`src/rtl/uart_pkg.sv`:
```
// Shared UART constants and the receive-FSM state type.
// The host transmit path imports the same package.
package uart_pkg;

  localparam int UART_BYTES_PER_PKT = 4;
  localparam int UART_CLKS_PER_BIT  = 434;
  localparam int UART_TIMEOUT_CLKS  = 50000;
  localparam int UART_DATA_BITS     = 8;
  localparam int UART_LANE_W        = $clog2(UART_BYTES_PER_PKT);
  localparam int UART_HOLD_W        = UART_DATA_BITS * (UART_BYTES_PER_PKT - 1);

  typedef enum logic [2:0] {
    IDLE,
    START,
    DATA,
    STOP,
    BREAK
  } uart_rx_state_t;

endpackage

```
`src/rtl/uart_rx_byte.sv`:
```
// RX synchronizer plus 8N1 byte receiver.
// The bit timer is a down-counter; each sample point is where it reaches zero.
//   state | meaning
//   IDLE  | line high, waiting for a falling edge
//   START | half-bit wait, then confirm the start bit is still low
//   DATA  | one sample per bit period, LSB first
//   STOP  | sample the stop bit
//   BREAK | bad stop bit seen, waiting for the line to return high
module uart_rx_byte
  import uart_pkg::*;
#(
  parameter int CLKS_PER_BIT = UART_CLKS_PER_BIT
) (
  input  logic                      clk,
  input  logic                      rst,
  input  logic                      rx,
  output logic [UART_DATA_BITS-1:0] rx_byte,
  output logic                      byte_rdy,
  output logic                      frame_err
);

  localparam int CNT_W = $clog2(CLKS_PER_BIT);
  localparam int IDX_W = $clog2(UART_DATA_BITS);
  localparam logic [CNT_W-1:0] BIT_RELOAD  = CNT_W'(CLKS_PER_BIT - 1);
  localparam logic [CNT_W-1:0] HALF_RELOAD = CNT_W'(CLKS_PER_BIT / 2 - 1);
  localparam logic [IDX_W-1:0] LAST_BIT    = IDX_W'(UART_DATA_BITS - 1);

  logic                      r_rx_meta;
  logic                      r_rx_sync;
  logic                      r_rx_prev;
  uart_rx_state_t            r_state;
  logic [CNT_W-1:0]          r_cnt;
  logic [IDX_W-1:0]          r_bit_idx;
  logic [UART_DATA_BITS-1:0] r_shift;
  logic                      r_byte_rdy;
  logic                      r_frame_err;

  uart_rx_state_t            w_state_nxt;
  logic [CNT_W-1:0]          w_cnt_nxt;
  logic [IDX_W-1:0]          w_bit_idx_nxt;
  logic [UART_DATA_BITS-1:0] w_shift_nxt;
  logic                      w_byte_done;
  logic                      w_frame_bad;
  logic                      w_tick;

  assign w_tick = (r_cnt == '0);

  always_ff @(posedge clk) begin
    if (rst) begin
      r_rx_meta <= 1'b1;
      r_rx_sync <= 1'b1;
      r_rx_prev <= 1'b1;
    end else begin
      r_rx_meta <= rx;
      r_rx_sync <= r_rx_meta;
      r_rx_prev <= r_rx_sync;
    end
  end

  always_ff @(posedge clk) begin
    if (rst) begin
      r_state     <= IDLE;
      r_cnt       <= '0;
      r_bit_idx   <= '0;
      r_shift     <= '0;
      r_byte_rdy  <= 1'b0;
      r_frame_err <= 1'b0;
    end else begin
      r_state     <= w_state_nxt;
      r_cnt       <= w_cnt_nxt;
      r_bit_idx   <= w_bit_idx_nxt;
      r_shift     <= w_shift_nxt;
      r_byte_rdy  <= w_byte_done;
      r_frame_err <= w_frame_bad;
    end
  end

  always_comb begin
    w_state_nxt   = r_state;
    w_cnt_nxt     = r_cnt;
    w_bit_idx_nxt = r_bit_idx;
    w_shift_nxt   = r_shift;
    w_byte_done   = 1'b0;
    w_frame_bad   = 1'b0;
    case (r_state)
      IDLE: begin
        if (r_rx_prev && !r_rx_sync) begin
          w_state_nxt = START;
          w_cnt_nxt   = HALF_RELOAD;
        end
      end
      START: begin
        if (w_tick) begin
          // a start bit that is already high again was a glitch
          if (!r_rx_sync) begin
            w_state_nxt   = DATA;
            w_cnt_nxt     = BIT_RELOAD;
            w_bit_idx_nxt = '0;
          end else begin
            w_state_nxt = IDLE;
          end
        end else begin
          w_cnt_nxt = r_cnt - 1'b1;
        end
      end
      DATA: begin
        if (w_tick) begin
          w_shift_nxt = {r_rx_sync, r_shift[UART_DATA_BITS-1:1]};
          w_cnt_nxt   = BIT_RELOAD;
          if (r_bit_idx == LAST_BIT) begin
            w_state_nxt = STOP;
          end else begin
            w_bit_idx_nxt = r_bit_idx + 1'b1;
          end
        end else begin
          w_cnt_nxt = r_cnt - 1'b1;
        end
      end
      STOP: begin
        if (w_tick) begin
          if (r_rx_sync) begin
            w_byte_done = 1'b1;
            w_state_nxt = IDLE;
          end else begin
            w_frame_bad = 1'b1;
            w_state_nxt = BREAK;
          end
        end else begin
          w_cnt_nxt = r_cnt - 1'b1;
        end
      end
      BREAK: begin
        if (r_rx_sync) begin
          w_state_nxt = IDLE;
        end
      end
      default: begin
        w_state_nxt = IDLE;
      end
    endcase
  end

  assign rx_byte   = r_shift;
  assign byte_rdy  = r_byte_rdy;
  assign frame_err = r_frame_err;

endmodule

```
`src/rtl/uart_pkt_rx.sv`:
```
// Host UART receive path: bytes from uart_rx_byte are packed four at a time,
// first byte in the low lane, with a timeout that drops stale partial packets.
module uart_pkt_rx
  import uart_pkg::*;
#(
  parameter int CLKS_PER_BIT = UART_CLKS_PER_BIT,
  parameter int TIMEOUT_CLKS = UART_TIMEOUT_CLKS
) (
  input  logic        clk,
  input  logic        rst,
  input  logic        RX,
  output logic [31:0] pkt_data,
  output logic        pkt_rdy,
  output logic        frame_err
);

  localparam int TMR_W = $clog2(TIMEOUT_CLKS + 1);
  localparam logic [TMR_W-1:0]       TMR_RELOAD = TMR_W'(TIMEOUT_CLKS);
  localparam logic [UART_LANE_W-1:0] LAST_LANE  = UART_LANE_W'(UART_BYTES_PER_PKT - 1);

  logic [UART_DATA_BITS-1:0] w_rx_byte;
  logic                      w_byte_rdy;
  logic                      w_frame_err;
  logic                      w_timeout;

  logic [UART_LANE_W-1:0]    r_count;
  logic [UART_HOLD_W-1:0]    r_hold;
  logic [TMR_W-1:0]          r_timer;
  logic [31:0]               r_pkt_data;
  logic                      r_pkt_rdy;

  uart_rx_byte #(
    .CLKS_PER_BIT (CLKS_PER_BIT)
  ) u_rx_byte (
    .clk       (clk),
    .rst       (rst),
    .rx        (RX),
    .rx_byte   (w_rx_byte),
    .byte_rdy  (w_byte_rdy),
    .frame_err (w_frame_err)
  );

  // timer is reloaded by every byte and only counts while a packet is partial
  assign w_timeout = (r_count != '0) && (r_timer == '0);

  always_ff @(posedge clk) begin
    if (rst) begin
      r_count    <= '0;
      r_hold     <= '0;
      r_timer    <= '0;
      r_pkt_data <= '0;
      r_pkt_rdy  <= 1'b0;
    end else begin
      r_pkt_rdy <= 1'b0;
      if (w_byte_rdy) begin
        // a byte arriving on the expiry cycle still belongs to this packet
        r_timer <= TMR_RELOAD;
        if (r_count == LAST_LANE) begin
          r_pkt_data <= {w_rx_byte, r_hold};
          r_pkt_rdy  <= 1'b1;
          r_count    <= '0;
        end else begin
          r_hold[{r_count, 3'b000} +: UART_DATA_BITS] <= w_rx_byte;
          r_count <= r_count + 1'b1;
        end
      end else if (w_frame_err || w_timeout) begin
        r_count <= '0;
        r_hold  <= '0;
      end else if (r_count != '0) begin
        r_timer <= r_timer - 1'b1;
      end
    end
  end

  assign pkt_data  = r_pkt_data;
  assign pkt_rdy   = r_pkt_rdy;
  assign frame_err = w_frame_err;

endmodule

```
`config.mk`:
```
export PLATFORM = ihp-sg13g2
export DESIGN_NAME = uart_pkt_rx
export DESIGN_NICKNAME = d
export VERILOG_FILES = /design/src/rtl/uart_pkg.sv /design/src/rtl/uart_rx_byte.sv /design/src/rtl/uart_pkt_rx.sv
export SDC_FILE = /design/constraint.sdc
export NUM_CORES = 1
export LEC_CHECK = 0
export BUFFER_PORTS_ARGS = -buffer_cell sg13g2_buf_2
export CAP_MARGIN = 20
export CORE_MARGIN = 20
export CORE_UTILIZATION = 60
export CTS_CLUSTER_DIAMETER = 60
export DETAILED_ROUTE_END_ITERATION = 10
export HOLD_SLACK_MARGIN = 0.12
export PLACE_DENSITY = 0.87
export SLEW_MARGIN = 40
export SYNTH_ARGS = -nofsm -noshare
export SYNTH_HDL_FRONTEND = slang
export SYNTH_HIERARCHICAL = 1
export SYNTH_SLANG_ARGS = --single-unit
```
`constraint.sdc`:
```
create_clock -name clk -period 3.36 [get_ports clk]
set_input_delay 0.336 -clock clk [delete_from_list [all_inputs] [get_ports clk]]
set_output_delay 0.336 -clock clk [all_outputs]
set_load 0.005 [all_outputs]
```
[Yosys cells after proc, flatten, opt, wreduce, memory -nomap -nowiden]
Cells that the tools add are included.
Storage, ports and cells
  word-level logic and storage cells: 100
  input bits: 3
  output and inout port bits: 34
  register bits after elaboration: 103
Operators by class
  equality and inequality tests: 18
  reductions and logical operators: 23
  shift-type cells: 2
  muxes and demuxes: 33
  bitwise operators: 4
  add/sub/neg operators: 5
Operators by type and width (count)
  two-way mux 24 bit: 3
  two-way mux 16 bit: 3
  two-way mux 9 bit: 5
  one-hot mux 9 bit (4 select lines): 1
  two-way mux 3 bit: 11
  bitwise mux 24 bit: 1
  variable shift 8 x 7 -> 24 bit, first input constant: 1
  variable part select 8 x 7 -> 24 bit: 1
  zero test 16 bit: 1
  subtractor 16 x 1 -> 16 bit, second input constant: 1
  one-hot mux 3 bit (5 select lines): 1
  inequality test 2 x 1 -> 1 bit, second input constant: 7
  AND reduction 2 bit: 5
  zero test 9 bit: 1
  subtractor 9 x 1 -> 9 bit, second input constant: 1
  two-way mux 2 bit: 4
  inequality test 2 bit, second input constant: 4
  nonzero test 2 bit: 4
  negation 5 -> 7 bit: 1
  == test 3 x 2 -> 1 bit, second input constant: 2
  == test 3 bit, second input constant: 2
  one-hot mux 3 bit (2 select lines): 1
  AND reduction 6 bit: 1
  AND reduction 5 bit: 1
  other kinds (15): 22

[Depth between registers and ports, before layout]
Gate-level depths: netlist of the first run.
  depth in word-level cells: 5
  gate-level depth with buffers: 6
  gate-level depth less buffers: 5

[Modules after synthesis]
The synthesis of the first run kept the hierarchy.
Modules (own cells, without submodules)
  uart_pkt_rx: seq. area each 3674.2 µm², cells an instance 343, times used 1, area an instance 6090.9 µm²
  uart_rx_byte: seq. area each 1371.7 µm², cells an instance 166, times used 1, area an instance 2616.3 µm²

[Worst setup path before layout of the first run]
No wires, ideal clock.
  kind: flip-flop to flip-flop
  start point: register r_timer[10]
  end point: register r_hold[0]
  required time: 3.241 ns
  buffers on the path: 0
  slack: 1.983 ns
  cell stages (with the launch flop): 6
  setup time: 0.119 ns
  period minus slack after synthesis: 1.377 ns
  data arrival time: 1.258 ns
  cells stage by stage: dfrbpq_1 nor4_2 nand4_1 nor4_2 nor4_2 a21o_1
Between the ends
  cells in the longest elaborated chain, start to end: 5
Ends and longest elaborated chain
  start: declaration: RTL line uart_pkt_rx.sv:28  | logic [TMR_W-1:0] r_timer;
  start signal: assignment: RTL line uart_pkt_rx.sv:70  | r_timer <= r_timer - 1'b1;
  zero test 16 bit: RTL line uart_pkt_rx.sv:44  | assign w_timeout = (r_count != '0) && (r_timer == '0);
  logical AND 1 bit: RTL line uart_pkt_rx.sv:44
  logical OR 1 bit: RTL line uart_pkt_rx.sv:66  | end else if (w_frame_err || w_timeout) begin
  nonzero test 2 bit (no source line)
  AND reduction 2 bit (no source line)
  end signal: indexed assignment: RTL line uart_pkt_rx.sv:63  | r_hold[{r_count, 3'b000} +: UART_DATA_BITS] <= w_rx_byte;
  end: declaration: RTL line uart_pkt_rx.sv:27  | logic [UART_HOLD_W-1:0] r_hold;
Every way passes these cells.
A chain may end at the register's enable or synchronous reset.

[Final worst setup path of the first run]
  start point: register r_timer[10]
  end point: register r_hold[21]
Same word-level chain as after synthesis.

==> impl_metrics.csv, run 1 <==
group,metric,value,unit
outcome,outcome,"finished with violations",
outcome,failed_checks,"max-fanout violations",
sta,timing_max_transition_violations_final,0,
cts,clkSlewWorstSetupHoldPaths,0.04,ns
die,tap_cell_instance_count,0,
detailed_routing,routedWlPerCell,21.0,um
cells_and_area,layout.core_utilization,72.8,%
sta,rsz0062_at_grt,"false",
cells_and_area,finish.net_count,675,
synth,synth_top_cell_by_area,"sg13g2_dfrbpq_1",
place,gp_routability_congestion,0.481,
critical_path,required,3.58,ns
cts,ctsLongestPathBuffers,2,
synth,synth-seq-area-share,58.0,%
place,detailed_place_hpwl,11.1,mm
synth,synthesis.area_per_instance,17.1,sq um
detailed_routing,finalWirelength,14.2,mm
die,die_h,160,um
detailed_routing,drt_pass1_iterations,4,
cts,numClockSinks,103,
cts,cts_setup_buffers,0,
synth,leading_cell_types_by_count_after_synthesis,"sg13g2_dfrbpq_1, sg13g2_nand2_1, sg13g2_a21oi_1, sg13g2_nor2_1, sg13g2_a21o_1",
power,switching_share,18.8,%
power,total_leakage_power,290,nW
cells_and_area,num-fill-cells,629,
cts,ctsRootBufferMaster,"sg13g2_buf_4",
detailed_routing,antenna_violating_nets_post_route,0,
die,io_pins,37,
sta,max_freq,591,MHz
cells_and_area,layout_cell_share_with_drive_strength_beyond_1,9.43,%
place,io_buffer_count,36,
worst_hold_path,holdCritPathClass,"in2reg",
sta,fin_skew,0.00686,ns
die,core_area,14100,sq um
power,share_seq_of_total_power,64.3,%
run,max_cap_viol_count,0,
synth,syn_area,8710,sq um
synth,ys_seq_elements,103,
power,power_switching,0.000510,W
worst_hold_path,min_delay_path_depth,2,
sta,finalSetupViolCount,0,
global_routing,grtUsageTotal,7.69,%
sta,fanout_violations,1,
power,power-per-cell-area,264,nW/um^2
synth,post_synth_num_cell_types,33,
critical_path,worstSetupStartpointType,"flip-flop",
cts,clkLatencyLatePin,0.34,ns
cts,number_of_cts_inserted_buffers,17,
critical_path,arrival_time_of_data_at_the_critical_path_endpoint,1.91,ns
power,cellInternalPower,0.00219,W
die,initial_core_util,61.9,%
global_routing,first_global_vias,3922,
power,power.ir.vdd_worst,0.00306,V
synth,synth-main-ff-cell,"sg13g2_dfrbpq_1",
power,pwr-share-comb,11.3,%
sta,timing.final.crit_period,1.69,ns
cts,clock_tree.htree_level_count,4,
global_routing,grt_first_pass_wirelength,23.5,mm
cells_and_area,fin_cells,679,
cells_and_area,antennaDiodeCount,0,
cts,cts_repair_resize_count,0,
sta,tns,0,ns
cells_and_area,layout.cell_area.non_filler,10200,sq um
power,clockPowerShare,24.4,%
critical_path,critical_path_class,"reg2reg",
synth,ys_top_cells_by_area,"sg13g2_dfrbpq_1, sg13g2_nand2_1, sg13g2_a21oi_1, sg13g2_nor2_1, sg13g2_a21o_1",
die,rows,31,
detailed_routing,remaining_drc_errors,0,
cells_and_area,syn_to_final_growth,17.6,%
global_routing,grt_antenna_before_repair,0,
detailed_routing,route.vias.total,3856,
global_routing,largest_net_degree_at_the_start_of_global_routing,17,
critical_path,cp-end-kind,"flip-flop",
synth,netlist.area_leader.share,58.0,%
sta,tightestPinTransition,0.363,ns
cts,tritoncts,"done",
die,floorplan.die_area,25700,sq um
critical_path,worstPathMaxFanout,8,
critical_path,ff2ff_path_depth,5,
place,place_area,9800,sq um
cts,cts_hold_buffers,0,
sta,fin_crit_sh,50.4,%
synth,synth_most_common_cell,"sg13g2_dfrbpq_1",
place,dp.cells,653,
synth,synth.yosys.warnings,4,
global_routing,global_route.overflow_total,0,
synth,synthCells,509,
sta,worst_slew_margin_rel,85.5,%
detailed_routing,dr.first_iter.drc_count,233,
sta,report.final.hold_viol_count,0,
sta,holdWs,0.170,ns
die,die_width,160,um
detailed_routing,avgViaCountPerCell,5.68,
[cells in the final DEF (no fill, tap or decap), drive strengths merged]
cell type,count
nand4,7
xor2,4
nand2b,15
a221oi,2
a21oi,70
nand3,7
nor3,14
nand2,101
tiehi,103
and2,7
nor2,52
and4,1
dfrbpq,103
a22oi,2
a21o,26
and3,1
or4,3
nor4,10
xnor2,2
or2,7
inv,22
o21ai,24
mux2,2
nor2b,7
or3,4
buf,81
nand3b,2
[per-layer routing]
layer / wire length [um] / GRT usage [%] / vias up
Metal4: 456 / 0 / 2
Metal1: - / - / 2044
Metal2: 7950 / 20.4 / 1698
Metal3: 5830 / 11.4 / 112
Metal5: 3 / 0 / -
[power by group through the flow]
stage               combinational [W]  clock (W)  sequential, W
detailed placement           0.000299          0        0.00176
global placement             0.000292          0        0.00176
finish                       0.000305   0.000659        0.00174
global route                 0.000345   0.000720        0.00174
CTS                          0.000300   0.000673        0.00174
floorplan                    0.000238          0        0.00175
[cell families after synthesis]
logic type | count (synthesis) | synth area share [%]
AND/OR/NAND/NOR | 238 | 23.5
AO/OA/AOI/OAI | 124 | 14.2
flip-flops | 103 | 58.0
buffers and inverters | 34 | 2.75
XOR/XNOR | 6 | 1.00
multiplexers | 2 | 0.438
other | 2 | 0.167
[registers in the layout, summed over array words and instances, names as in the netlist]
| name | count |
|---|---|
| u_rx_byte/r_cnt | 9 |
| u_rx_byte/byte_rdy | 1 |
| r_count | 2 |
| r_timer | 16 |
| u_rx_byte/rx_byte | 8 |
| u_rx_byte/r_state | 3 |
| u_rx_byte/r_rx_sync | 1 |
| pkt_rdy | 1 |
| u_rx_byte/r_rx_prev | 1 |
| u_rx_byte/frame_err | 1 |
| u_rx_byte/r_bit_idx | 3 |
| u_rx_byte/r_rx_meta | 1 |
| pkt_data | 32 |
| r_hold | 24 |
[per-stage QoR]
stage          power, W  worst slack (ns)
4_1_cts         0.00271              1.70
5_1_grt         0.00281              1.55
3_3_place_gp    0.00205              1.80
2_1_floorplan   0.00199              1.98
3_5_place_dp    0.00206              1.71
6_report        0.00270              1.67
[worst max-delay path: stages (launching register included)]
cell	delay, ns
sg13g2_dfrbpq_1	0.21
sg13g2_nor4_2	0.33
sg13g2_nand4_1	0.40
sg13g2_nor4_2	0.30
sg13g2_nor4_2	0.18
sg13g2_a21o_1	0.16
[area by class of cell]
| cell class | instances | area [sq um] | area share, % |
|---|---|---|---|
| sequential | 103 | 5050 | 49.3 |
| multi-input combinational | 370 | 3410 | 33.3 |
| tie | 103 | 748 | 7.30 |
| timing repair buffer | 64 | 530 | 5.17 |
| clock buffer | 17 | 392 | 3.83 |
| inverter | 13 | 70.8 | 0.691 |
| clock inverter | 9 | 49.0 | 0.478 |
[worst paths after layout]
path | endpoint | from | slack [ns]
max | r_hold[21] | r_timer[10] | 1.67
min | u_rx_byte/r_rx_meta | RX | 0.17
max reg2reg | r_hold[21] | r_timer[10] | 1.67
min reg2reg | u_rx_byte/r_rx_sync | u_rx_byte/r_rx_meta | 0.29
Note: power is estimated with default switching activity, not from simulation.
==> run 2: changes to the inputs <==
- CORE_UTILIZATION: 60 -> 53
- PLACE_DENSITY: 0.87 -> 0.81
- clock period: 3.36 -> 1.35 ns (I/O delays scaled with it)
==> impl_metrics.csv, run 2 (synthesized netlist as in run 1, its figures left out) <==
group,metric,value,unit
die,die_h,168,um
global_routing,global_route.usage.metal3,10.2,%
critical_path,critical_path_class,"reg2reg",
sta,max_freq,769,MHz
power,power-per-cell-area,659,nW/um^2
global_routing,global_route.peak_usage_layer,"Metal2",
die,initial_core_util,54.7,%
global_routing,grt_first_pass_wirelength,23.4,mm
cts,tritoncts,"done",
critical_path,required,1.57,ns
place,gp_routability_congestion,0.475,
global_routing,metal2_usage,19.2,%
cells_and_area,syn_to_final_growth,20.9,%
critical_path,worstPathMaxFanout,4,
sta,finalWorstSetupSlack,0.0501,ns
critical_path,arrival_time_of_data_at_the_critical_path_endpoint,1.52,ns
die,core_area,15900,sq um
place,dp.cells,670,
die,io_pins,37,
worst_hold_path,holdCritPathClass,"reg2reg",
global_routing,groute.layer.metal4.usage,0,%
die,tap_cell_instance_count,0,
sta,fin_skew,0.00772,ns
cts,ctsRootBufferMaster,"sg13g2_buf_4",
die,die_width,168,um
sta,worst_slew_margin_rel,85.9,%
global_routing,largest_net_degree_at_the_start_of_global_routing,17,
sta,report.final.hold_viol_count,0,
critical_path,ff2ff_path_depth,6,
global_routing,grtUsageTotal,7.07,%
cells_and_area,layout.core_utilization,66.1,%
critical_path,worstSetupStartpointType,"flip-flop",
power,power.ir.vdd_worst,0.00663,V
global_routing,first_global_vias,3879,
critical_path,critical_path.reg2reg.endpoint,"u_rx_byte/r_state[0]",
place,place_area,9940,sq um
place,detailed_place_hpwl,11.0,mm
cells_and_area,layout_cell_share_with_drive_strength_beyond_1,11.3,%
cts,clkSlewWorstSetupHoldPaths,0.04,ns
sta,rsz0062_at_grt,"true",
cells_and_area,number_of_flip_flops_in_the_largest_register,32,
sta,finalSetupViolCount,0,
critical_path,r2r_setup_slack,0.05,ns
cts,clock_tree.htree_level_count,4,
cells_and_area,finish.net_count,699,
power,total_leakage_power,383,nW
detailed_routing,drt_pass1_iterations,4,
outcome,failed_checks,"max-fanout violations",
cells_and_area,layout_commonest_cell,"sg13g2_tiehi",
cells_and_area,layout.cell_area.non_filler,10500,sq um
detailed_routing,routedWlPerCell,20.0,um
die,rows,33,
global_routing,grt_antenna_before_repair,0,
critical_path,critical_path.reg2reg.startpoint,"u_rx_byte/r_cnt[1]",
detailed_routing,remaining_drc_errors,0,
power,total_power,0.00694,W
critical_path,cp-end-kind,"flip-flop",
sta,fin_crit_sh,96.3,%
cells_and_area,antennaDiodeCount,0,
detailed_routing,avgViaCountPerCell,5.42,
detailed_routing,route.vias.total,3844,
sta,fanout_violations,1,
worst_hold_path,min_delay_path_depth,1,
detailed_routing,finalWirelength,14.2,mm
cells_and_area,fin_cells,709,
sta,timing.final.crit_period,1.30,ns
cts,clkLatencyLatePin,0.35,ns
cells_and_area,layout_common_cells,"sg13g2_tiehi, sg13g2_dfrbpq_1, sg13g2_nand2_1, sg13g2_a21oi_1, sg13g2_nor2_1",
sta,timing_max_transition_violations_final,0,
place,detailedPlace.worstSlack,-0.0216,ns
cts,numClockSinks,103,
detailed_routing,antenna_violating_nets_post_route,0,
run,max_cap_viol_count,0,
place,io_buffer_count,36,
global_routing,global_route.overflow_total,0,
sta,tightestPinTransition,0.353,ns
cts,ctsLongestPathBuffers,2,
critical_path,crit_path_end,"u_rx_byte/r_state[0]",
outcome,outcome,"finished with violations",
die,floorplan.die_area,28300,sq um
cts,number_of_cts_inserted_buffers,17,
detailed_routing,dr.first_iter.drc_count,186,
critical_path,cp-startpoint,"u_rx_byte/r_cnt[1]",
==> run 2: cell types whose count changed in the layout (fill, tap and decap cells not counted), sizes merged <==
| cell | change |
|---|---|
| dlygate4sd3 | +2 |
| buf | +28 |
==> run 2: final cells by class <==
type / count / area (sq um)
Tie cell: 103 / 748
Timing Repair Buffer: 88 / 748
Multi-Input combinational cell: 370 / 3430
Clock buffer: 23 / 435
Inverter: 13 / 70.8
Sequential cell: 103 / 5050
Fill cell: 792 / 5400
Clock inverter: 9 / 49.0
==> run 2: report_power, final <==
part           internal (W)  switching [W]
registers           0.00427      0.0000699
logic              0.000353       0.000521
clock network      0.000966       0.000759
==> run 2: critical path: stages (launching register included) <==
cell	delay, ns
sg13g2_dfrbpq_2	0.20
sg13g2_or4_2	0.27
sg13g2_nor4_2	0.22
sg13g2_buf_1	0.15
sg13g2_nor2_1	0.07
sg13g2_or4_1	0.21
sg13g2_a21oi_1	0.06
==> run 2: worst min path at each step <==
stage                                to  slack (ns)                start
global placement    u_rx_byte/r_rx_sync        0.27  u_rx_byte/r_rx_meta
detailed placement  u_rx_byte/r_rx_sync        0.27  u_rx_byte/r_rx_meta
global route        u_rx_byte/r_rx_sync        0.30  u_rx_byte/r_rx_meta
floorplan           u_rx_byte/r_rx_meta        0.24                   RX
CTS                 u_rx_byte/r_rx_sync        0.29  u_rx_byte/r_rx_meta
finish              u_rx_byte/r_rx_sync        0.29  u_rx_byte/r_rx_meta
==> run 2: through the flow <==
step / TNS [ns] / hold WS [ns]
floorplan: -0.113 / 0.240
global placement: 0 / 0.269
detailed placement: -0.0279 / 0.272
CTS: 0 / 0.289
global route: -0.160 / 0.298
finish: 0 / 0.286
==> run 2: metal layers <==
metal	wire (um)	share of wire (%)
Metal5	5	0.035
Metal3	5760	41
Metal4	292	2.1
Metal2	8140	57
==> run 2: repair_timing <==
item,in CTS,in global routing
endpoints found under the setup margin,10,33
hold buffers,2,0
gates resized for setup,1,9
endpoints found under the hold margin,6,0
setup buffers,1,6
pin swaps,2,11
gates cloned,0,0
==> run 3: changes to the inputs <==
- CORE_ASPECT_RATIO: unset -> 1.5
- MAX_ROUTING_LAYER: unset -> Metal4
==> impl_metrics.csv, run 3 (synthesized netlist as in run 1, its figures left out) <==
group,metric,value,unit
sta,fin_skew,0.00717,ns
die,floorplan.die_area,28500,sq um
cells_and_area,num-fill-cells,735,
sta,fanout_violations,1,
global_routing,first_global_vias,3897,
sta,max_freq,747,MHz
global_routing,largest_net_degree_at_the_start_of_global_routing,17,
cts,ctsLongestPathBuffers,2,
cts,clkLatencyLatePin,0.30,ns
sta,tightestPinTransition,0.353,ns
cells_and_area,antennaDiodeCount,0,
critical_path,worstPathCellList,"nor4_2 -> nand4_1 -> buf_1 -> nor4_2 -> buf_2 -> nor4_2 -> buf_8 -> a21o_1",
cells_and_area,layout_cell_share_with_drive_strength_beyond_1,10.8,%
die,core_area,15700,sq um
critical_path,timing.critical_path.buf_inv,3,
global_routing,global_route.overflow_total,0,
sta,tns,0,ns
die,die_width,145,um
die,tap_cell_instance_count,0,
sta,rsz0062_at_grt,"true",
cts,number_of_cts_inserted_buffers,17,
place,io_buffer_count,36,
sta,finalSetupViolCount,0,
power,total_leakage_power,365,nW
die,initial_core_util,55.3,%
detailed_routing,finalWirelength,15.1,mm
critical_path,required,1.53,ns
die,io_pins,37,
critical_path,critical_path.reg2reg.startpoint,"r_timer[4]",
detailed_routing,wl_metal3,5.56,mm
global_routing,grt_antenna_before_repair,0,
critical_path,slowest_stage_delay_on_critical_path,0.21,ns
detailed_routing,maxUsedRoutingLayer,"Metal4",
critical_path,r2r_setup_slack,0.01,ns
sta,fin_crit_sh,99.1,%
cts,clock_tree.htree_level_count,4,
global_routing,grt_first_pass_wirelength,24.1,mm
detailed_routing,dr_wl_metal4,547,um
cts,ctsRootBufferMaster,"sg13g2_buf_8",
cts,clkSlewWorstSetupHoldPaths,0.03,ns
critical_path,timing.critical_path.max_delay_family,"simple AND/OR/NAND/NOR gates",
critical_path,critical_path_class,"reg2reg",
sta,timing.final.crit_period,1.34,ns
cells_and_area,layout_common_cells,"sg13g2_tiehi, sg13g2_nand2_1, sg13g2_dfrbpq_1, sg13g2_a21oi_1, sg13g2_nor2_1",
detailed_routing,avgViaCountPerCell,5.63,
power,clockPowerShare,34.5,%
power,power_switching,0.00148,W
power,power-per-cell-area,725,nW/um^2
critical_path,critPathMostFrequentCell,"sg13g2_nor4_2",
detailed_routing,antenna_violating_nets_post_route,0,
critical_path,worst_path_max_delay_cell,"sg13g2_nand4_1",
critical_path,arrival_time_of_data_at_the_critical_path_endpoint,1.52,ns
detailed_routing,route.vias.total,3998,
sta,timing_max_transition_violations_final,0,
sta,worst_slew_margin_rel,85.9,%
critical_path,worstSetupStartpointType,"flip-flop",
cells_and_area,number_of_flip_flops_in_the_largest_register,32,
worst_hold_path,worstHoldEndpoint,"u_rx_byte/rx_byte[3]",
critical_path,worstPathMaxFanout,8,
power,power.ir.vdd_worst,0.00766,V
cells_and_area,finish.net_count,700,
critical_path,critical_path.reg2reg.endpoint,"r_hold[16]",
detailed_routing,remaining_drc_errors,0,
sta,holdWs,0.189,ns
die,rows,40,
detailed_routing,drt_pass1_iterations,4,
detailed_routing,routedWlPerCell,21.3,um
power,cellInternalPower,0.00644,W
critical_path,cp-end-kind,"flip-flop",
critical_path,ff2ff_path_depth,8,
cts,numClockSinks,103,
power,share_seq_of_total_power,55.0,%
run,max_cap_viol_count,0,
detailed_routing,dr.first_iter.drc_count,170,
cts,tritoncts,"done",
global_routing,grtUsageTotal,10.2,%
cells_and_area,layout_commonest_cell,"sg13g2_tiehi",
worst_hold_path,timing.hold.worst.start,"rst",
place,detailed_place_hpwl,11.3,mm
cells_and_area,syn_to_final_growth,25.3,%
outcome,outcome,"finished with violations",
power,pwr-share-comb,10.5,%
outcome,failed_checks,"max-fanout violations",
sta,report.final.hold_viol_count,0,
power,switching_share,18.7,%
place,gp_routability_congestion,0.647,
detailed_routing,routedLengthmetal2,9.02,mm
die,die_h,197,um
worst_hold_path,min_delay_path_depth,3,
worst_hold_path,holdCritPathClass,"in2reg",
## run 3: changes by cell type in the layout (fill, tap and decap cells not counted), moves of 2 or more
cell | before | now
sg13g2_buf_1 | 48 | 50
sg13g2_buf_16 | 0 | 16
sg13g2_buf_2 | 42 | 40
sg13g2_buf_4 | 3 | 1
sg13g2_buf_8 | 16 | 4
## run 3: worst max path at each step
stage	startpoint	endpoint	slack (ns)	cells past startpoint
after floorplan	r_timer[9]	r_hold[0]	-0.01	5
after global placement	r_timer[4]	r_hold[16]	0.03	5
after detailed placement	r_timer[0]	r_hold[16]	-0.006	5
after CTS	u_rx_byte/r_cnt[2]	u_rx_byte/r_state[0]	0.007	6
after global routing	r_timer[4]	r_hold[16]	-0.07	8
final	r_timer[4]	r_hold[16]	0.01	8
## run 3: repair_timing
action / in CTS / in global routing
hold buffers: 1 / 0
setup buffers: 1 / 6
endpoints found under the hold margin: 1 / 0
cloned: 0 / 0
setup endpoints to repair: 17 / 37
pin swaps: 1 / 6
gates resized for setup: 0 / 6
## run 3: power groups by stage
stage / Clock [W] / Sequential (W) / Combinational, W
6_report: 0.00273 / 0.00435 / 0.000828
5_1_grt: 0.00289 / 0.00436 / 0.000910
4_1_cts: 0.00278 / 0.00435 / 0.000789
3_5_place_dp: 0 / 0.00438 / 0.000783
3_3_place_gp: 0 / 0.00438 / 0.000753
2_1_floorplan: 0 / 0.00437 / 0.000593
## run 3: stage by stage
step,instances,area [sq um],setup slack [ns],power (W),util (%)
final,710,10900,0.0116,0.00791,69.3
after global routing,710,10900,-0.0652,0.00815,69.3
after CTS,704,10800,0.00742,0.00791,68.6
after detailed placement,670,9930,-0.00556,0.00517,63.1
after global placement,670,9930,0.0266,0.00513,63.1
after floorplan,610,9440,-0.0133,0.00496,-
## run 3: routing by layer
metal / vias to the layer above / GRT usage [%]
Metal2: 1779 / 21.0
Metal4: 0 / 0.130
Metal1: 2103 / -
Metal3: 116 / 9.79
Metal5: - / -
## run 3: worst min-delay path, delay by kind of cell
kind,cells,cell delay [ns]
buffers and inverters,2,0.27
AO/OA/AOI/OAI,1,0.04
## run 3: cell type report
| class | instances | area [sq um] | area share [%] |
|---|---|---|---|
| sequential | 103 | 5050 | 46.3 |
| inverter | 13 | 70.8 | 0.649 |
| clock buffer | 23 | 793 | 7.27 |
| timing repair buffer | 89 | 784 | 7.19 |
| tie | 103 | 748 | 6.85 |
| clock inverter | 9 | 49.0 | 0.449 |
| multi-input combinational | 370 | 3410 | 31.3 |
